`src/rtl/serpent_pkg.sv`:
```
// Shared definitions for the Serpent decryption core: round/key constants,
// FSM state encoding, inverse S-box tables and the inverse linear transform.
// Word layout: X0 = block[31:0], X1 = [63:32], X2 = [95:64], X3 = [127:96];
// S-boxes are applied bitsliced, nibble {X3[j],X2[j],X1[j],X0[j]}.
package serpent_pkg;

  localparam int SERPENT_ROUNDS   = 32;
  localparam int SERPENT_LAST_KEY = 32;

  localparam logic [4:0] LAST_ROUND   = 5'(SERPENT_ROUNDS - 1);
  localparam logic [5:0] LAST_KEY_IDX = 6'(SERPENT_LAST_KEY);

  typedef enum logic [1:0] {
    ST_IDLE  = 2'd0,
    ST_ROUND = 2'd1,
    ST_DONE  = 2'd2
  } fsm_e;

  // Inverse S-boxes, entry n of box b at INV_SBOX[b][4*n +: 4]; box 7 listed first.
  localparam logic [7:0][63:0] INV_SBOX = {
    64'h241A7BC58FE9D603,  // InvS7
    64'hB8C27E940635D1AF,  // InvS6
    64'h0AC7356BED1492F8,  // InvS5
    64'h1DF46BC2E79A3805,  // InvS4
    64'h1F842C53D6EB7A90,  // InvS3
    64'h7A85D63021EB4F9C,  // InvS2
    64'h0AD1974B3C6FE285,  // InvS1
    64'h289F74E1C56A0B3D   // InvS0
  };

  // Bitsliced application of inverse S-box 'box' across all 32 columns.
  function automatic logic [127:0] inv_sbox_slice(input logic [2:0] box, input logic [127:0] d);
    logic [63:0]  tbl;
    logic [3:0]   nib;
    logic [3:0]   o;
    logic [127:0] r;
    tbl = INV_SBOX[box];
    r   = 128'd0;
    for (int j = 0; j < 32; j++) begin
      nib       = {d[96+j], d[64+j], d[32+j], d[j]};
      o         = tbl[{nib, 2'b00} +: 4];
      r[j]      = o[0];
      r[32+j]   = o[1];
      r[64+j]   = o[2];
      r[96+j]   = o[3];
    end
    return r;
  endfunction

  // Undo the encryption linear transform, steps taken in reverse order.
  function automatic logic [127:0] inv_lt(input logic [127:0] d);
    logic [31:0] x0, x1, x2, x3;
    x0 = d[31:0];
    x1 = d[63:32];
    x2 = d[95:64];
    x3 = d[127:96];
    x2 = {x2[21:0], x2[31:22]};          // ror 22
    x0 = {x0[4:0],  x0[31:5]};           // ror 5
    x2 = x2 ^ x3 ^ {x1[24:0], 7'd0};
    x0 = x0 ^ x1 ^ x3;
    x3 = {x3[6:0],  x3[31:7]};           // ror 7
    x1 = {x1[0],    x1[31:1]};           // ror 1
    x3 = x3 ^ x2 ^ {x0[28:0], 3'd0};
    x1 = x1 ^ x0 ^ x2;
    x2 = {x2[2:0],  x2[31:3]};           // ror 3
    x0 = {x0[12:0], x0[31:13]};          // ror 13
    return {x3, x2, x1, x0};
  endfunction

endpackage

```
`src/rtl/serpent_de_round.sv`:
```
// One combinational Serpent inverse round:
//   o_data = InvS[round mod 8](InvLT(i_data)) ^ i_subkey,
// with InvLT bypassed for round 31 (the final encryption round has no LT).
module serpent_de_round
  import serpent_pkg::*;
(
  input  logic [127:0] i_data,
  input  logic [127:0] i_subkey,
  input  logic [4:0]   i_round,
  output logic [127:0] o_data
);

  logic [127:0] w_pre;
  logic [127:0] w_sbox;

  // Inverse linear transform (skipped on the last round), inverse S-box, key mix.
  always_comb begin
    if (i_round == LAST_ROUND) begin
      w_pre = i_data;
    end else begin
      w_pre = inv_lt(i_data);
    end
    w_sbox = inv_sbox_slice(i_round[2:0], w_pre);
    o_data = w_sbox ^ i_subkey;
  end

endmodule

```
`src/rtl/serpent_de_core.sv`:
```
// Iterative Serpent block decryption core: one inverse round per clock,
// 32 rounds, K32 whitening on accept. Subkeys are fetched externally via
// o_subkey_idx / i_subkey in the same cycle.
// Optional feature macro: SERPENT_DE_ZEROIZE_EN -- clears the state register
// when the plaintext is handed off and masks o_data outside DONE.
module serpent_de_core
  import serpent_pkg::*;
(
  input  logic         i_clk,
  input  logic         i_rst,
  input  logic         i_valid,
  output logic         o_ready,
  input  logic [127:0] i_data,
  output logic [5:0]   o_subkey_idx,
  input  logic [127:0] i_subkey,
  output logic         o_valid,
  input  logic         i_ready,
  output logic [127:0] o_data
);

  fsm_e         r_fsm;
  fsm_e         w_fsm_next;
  logic [4:0]   r_cnt;
  logic [4:0]   w_cnt_next;
  logic [127:0] r_state;
  logic [127:0] w_state_next;
  logic [127:0] w_round_out;

  serpent_de_round u_round (
    .i_data   (r_state),
    .i_subkey (i_subkey),
    .i_round  (r_cnt),
    .o_data   (w_round_out)
  );

  // State register, round counter and datapath register; reset wins over all.
  always_ff @(posedge i_clk) begin
    if (i_rst) begin
      r_fsm   <= ST_IDLE;
      r_cnt   <= LAST_ROUND;
      r_state <= 128'd0;
    end else begin
      r_fsm   <= w_fsm_next;
      r_cnt   <= w_cnt_next;
      r_state <= w_state_next;
    end
  end

  // Next-state logic: accept with whitening, iterate rounds, hold result until taken.
  always_comb begin
    w_fsm_next   = r_fsm;
    w_cnt_next   = r_cnt;
    w_state_next = r_state;
    case (r_fsm)
      ST_IDLE: begin
        if (i_valid) begin
          w_state_next = i_data ^ i_subkey;
          w_cnt_next   = LAST_ROUND;
          w_fsm_next   = ST_ROUND;
        end else begin
          w_fsm_next   = ST_IDLE;
        end
      end
      ST_ROUND: begin
        w_state_next = w_round_out;
        if (r_cnt == 5'd0) begin
          w_fsm_next = ST_DONE;
        end else begin
          w_cnt_next = r_cnt - 5'd1;
        end
      end
      ST_DONE: begin
        if (i_ready) begin
          w_fsm_next = ST_IDLE;
`ifdef SERPENT_DE_ZEROIZE_EN
          w_state_next = 128'd0;
`endif
        end else begin
          w_fsm_next = ST_DONE;
        end
      end
      default: begin
        w_fsm_next = ST_IDLE;
      end
    endcase
  end

  // Output decode from the registered FSM state and datapath.
  always_comb begin
    o_ready      = 1'b0;
    o_valid      = 1'b0;
    o_subkey_idx = LAST_KEY_IDX;
`ifdef SERPENT_DE_ZEROIZE_EN
    o_data       = 128'd0;
`else
    o_data       = r_state;
`endif
    case (r_fsm)
      ST_IDLE: begin
        o_ready = 1'b1;
      end
      ST_ROUND: begin
        o_subkey_idx = {1'b0, r_cnt};
      end
      ST_DONE: begin
        o_valid = 1'b1;
        o_data  = r_state;
      end
      default: begin
        o_ready = 1'b0;
      end
    endcase
  end

endmodule

```
`config.mk`:
```
export PLATFORM = ihp-sg13g2
export DESIGN_NAME = serpent_de_core
export DESIGN_NICKNAME = d
export VERILOG_FILES = /design/src/rtl/serpent_pkg.sv /design/src/rtl/serpent_de_round.sv /design/src/rtl/serpent_de_core.sv
export SDC_FILE = /design/constraint.sdc
export NUM_CORES = 2
export LEC_CHECK = 0
export BUFFER_PORTS_ARGS = -buffer_cell sg13g2_buf_2
export CELL_PAD_IN_SITES_DETAIL_PLACEMENT = 0
export CELL_PAD_IN_SITES_GLOBAL_PLACEMENT = 2
export CORE_MARGIN = 24
export CORE_UTILIZATION = 43
export CTS_BUF_LIST = sg13g2_buf_4
export DETAILED_ROUTE_END_ITERATION = 6
export PLACE_DENSITY_LB_ADDON = 0.08
export SLEW_MARGIN = 20
export SYNTH_ARGS = -nofsm -noshare
export SYNTH_HDL_FRONTEND = slang
export SYNTH_SLANG_ARGS = --single-unit
export TNS_END_PERCENT = 20
```
`constraint.sdc`:
```
create_clock -name i_clk -period 2.53 [get_ports i_clk]
set_clock_uncertainty 0.1 [all_clocks]
set_input_delay 0.506 -clock i_clk [delete_from_list [all_inputs] [get_ports i_clk]]
set_output_delay 0.506 -clock i_clk [all_outputs]
set_load 0.03 [all_outputs]
```
==> results.py <==
metrics = {
    "cts": {
        "cts_sinks": 195,
        "clk_pin_slew_ns": 0.09,
        "htreeDepth": 5,
        "clock_path_buffers": 3,
        "cts_made_buffers": 49,
        "cts_root_buffer": "buf_4",
        "insertion_delay_ns": 0.51,
        "cts_tree": "done",
    },
    "worst_setup_path": {
        "max_stage_delay_ns": 0.49,
        "critPathCaptureType": "register",
        "cpMaxStageDelayCell": "o21ai_1",
        "worstPathRequired_ns": 2.64,
        "cp-start-kind": "register",
        "crit_fanout": 6,
        "cp-startpoint": "r_cnt[4]",
        "cp.arrival_ns": 2.87,
        "cpMostUsedCell": "buf_8",
        "r2r-start": "r_cnt[4]",
        "path_cells": "nand4_1, buf_1, nor2_2, buf_8, buf_8, nor2_2, buf_4, xnor2_1, buf_8, buf_16, mux4_1, mux4_1, mux2_1, xnor2_1, o21ai_1",
        "crit_type": "reg -> reg",
    },
    "timing": {
        "drv_fanout": 1,
        "report.final.slew_viol_count": 0,
        "fmaxAchievable_ghz": 0.363,
        "setup_viol": 18,
        "rsz0062_at_grt": "true",
        "worst_pin_slew_ns": 0.630,
        "report.final.hold_viol_count": 0,
        "fin_crit_sh_pct": 109,
        "period_needed_ns": 2.76,
        "setup_ws_ns": -0.225,
        "slew_headroom_pct": 74.9,
    },
    "synthesis": {
        "synthCells": 3653,
        "yosysMostFrequentCell": "mux4_1",
        "yosysSeqAreaShare_pct": 15.8,
        "syn_area_per_cell_um2": 16.6,
        "synth_area_um2": 60500,
        "ys_warn_count": 1,
        "ys.flop_type": "dfrbpq_1",
        "synth_area_leaders": "mux4_1 (30%), dfrbpq_1 (16%), mux2_1 (9.5%), xnor2_1 (8.9%), buf_1 (4.9%)",
        "ys_ff_latch": 195,
        "synth_top_cell_by_area": "mux4_1",
        "yosysTopAreaCellShare_pct": 29.6,
        "synth_cell_types": 40,
        "synth_commonest_cells": "mux4_1 (471), buf_1 (407), xnor2_1 (370)",
    },
    "detailed_routing": {
        "detail_route.first_pass.iterations": 5,
        "vias": 38400,
        "ant_nets": 0,
        "post_drt_wl_per_cell_um": 57.4,
        "routed_via_density": 7.69,
        "drt-metal2-wl_mm": 113,
        "drc_errors": 0,
        "dr_wl_metal4_mm": 34.5,
        "drt_iter0_drc": 4372,
        "drt_wl_total_mm": 286,
        "wl_metal3_mm": 131,
    },
    "floorplan": {
        "row_count": 98,
        "initial_utilization_pct": 43.6,
        "tap-cell-count": 0,
        "dieArea_um2": 179000,
        "die_h_um": 423,
        "core_um2": 139000,
        "die_w_um": 423,
        "io_pins": 396,
    },
    "cells_and_area": {
        "drive_gt1_share_pct": 21.6,
        "syn_to_final_growth_pct": 23.8,
        "fillerInstances": 7865,
        "multi_input_area_um2": 43500,
        "seqCellArea_um2": 9600,
        "finalInstanceArea_um2": 75000,
        "final_nets": 5249,
    },
    "placed_design": {
        "dp_slack_ns": -0.538,
        "dpl_cell_area_um2": 71700,
        "post-dp-hpwl_mm": 241,
        "gp_congestion": 0.670,
        "io_buffers": 395,
    },
    "power": {
        "p_leak_nw": 4520,
        "vdd_ir_drop_max_mv": 14.8,
        "powerDensity_nw_per_um2": 377,
    },
    "global_routing": {
        "grt_pass1_wl_mm": 372,
        "grt_pass1_vias": 35700,
        "grt_max_degree": 17,
        "track_usage_pct": 19.9,
        "grt_overflow_total": 0,
        "antenna_found_initial": 3,
    },
    "hold_path": {
        "min_from": "i_subkey[36]",
        "worstHoldPathType": "in -> reg",
    },
    "job": {
        "maxCapViolCount": 0,
    },
    "status": {
        "status": "complete, but fails checks",
        "violations": "fanout limit, setup timing",
    },
}
## worst max-delay path, delay by kind of cell (launching register included)
family,cells,cell delay (ns)
buffers and inverters,6,0.61
multiplexers,3,0.59
XOR/XNOR,2,0.22
AO/OA/AOI/OAI,1,0.49
AND/OR/NAND/NOR,3,0.25
flip-flops,1,0.20
## through the flow
step / setup TNS (ns) / total power [W] / hold slack [ns] / std cells / util [%]
floorplan: 0 / 0.0174 / 0.275 / 3847 / -
global route: -2.44 / 0.0289 / 0.00103 / 4991 / 54.0
finish: -1.12 / 0.0283 / 0.110 / 4991 / 54.0
detailed placement: -2.37 / 0.0253 / 0.207 / 4790 / 51.6
global placement: -2.32 / 0.0251 / 0.193 / 4790 / 51.6
CTS: -1.98 / 0.0273 / 0.0172 / 4893 / 52.7
## metal layers
layer | part of all wire [%] | track usage, %
Metal5 | 2.7 | 1.60
Metal4 | 12 | 4.18
Metal3 | 46 | 33.3
Metal2 | 39 | 41.6
## power breakdown
part	total [W]	switching, W	internal, W
combinational	0.0214	0.0105	0.0109
sequential	0.00514	0.000538	0.00460
clock	0.00174	0.00102	0.000722
## final timing paths
kind	to	slack, ns	depth (start not counted)
setup / recovery	o_data[53]	-0.23	15
setup reg to reg	o_data[53]	-0.23	15
hold / removal	o_data[36]	0.11	3
hold reg to reg	o_data[35]	0.23	2
## area by class of cell
type / count / area share (%)
Tie cell: 195 / 1.89
Sequential cell: 195 / 12.8
Antenna cell: 1 / 0.00726
Multi-Input combinational cell: 2661 / 58.0
Clock buffer: 49 / 0.949
Inverter: 103 / 0.767
Clock inverter: 3 / 0.0218
Timing Repair Buffer: 1784 / 25.5
## cells by family after synthesis
family          share of synthesized area (%)
simple gates                             13.2
mux                                      39.3
xor+xnor                                 10.6
other cells                            0.0120
buf+inv                                  12.6
compound gates                           8.54
flops                                    15.8
## cell usage in the layout, fill, tap and decap left out, types with 4 or more instances in the layout
cell type / synthesis / final
nor4_1: 27 / 25
mux2_1: 318 / 299
a21oi_2: 2 / 10
and4_1: 5 / 5
mux2_2: 3 / 22
buf_1: 407 / 802
nand2_2: 2 / 8
nor3_2: 1 / 4
inv_2: 5 / 5
dlygate4sd3_1: 0 / 41
a21o_1: 19 / 19
nand2b_1: 38 / 38
or4_1: 18 / 18
xnor2_1: 370 / 370
buf_8: 33 / 198
buf_2: 139 / 629
a22oi_1: 44 / 44
o21ai_1: 231 / 231
dfrbpq_2: 0 / 25
nor3_1: 48 / 45
and2_1: 45 / 45
nor2_2: 1 / 9
nand3b_1: 13 / 13
inv_1: 98 / 100
nand3_1: 120 / 120
buf_4: 98 / 143
dfrbpq_1: 195 / 170
buf_16: 14 / 20
nor2_1: 196 / 188
a221oi_1: 79 / 79
nand4_1: 46 / 46
a21oi_1: 130 / 122
mux4_1: 471 / 471
and3_1: 18 / 18
tiehi: 1 / 195
or3_1: 15 / 15
or2_1: 18 / 17
nand2_1: 271 / 265
xor2_1: 71 / 71
nor2b_1: 40 / 39
## repair_timing
action / 4_1_cts / 5_1_grt
hold buffers: 0 / 41
setup endpoints to repair: 34 / 79
endpoints found under the hold margin: 0 / 41
pin swaps: 37 / 68
setup buffers: 52 / 61
gates resized for setup: 58 / 112
Note: power is estimated with default switching activity, not from simulation.
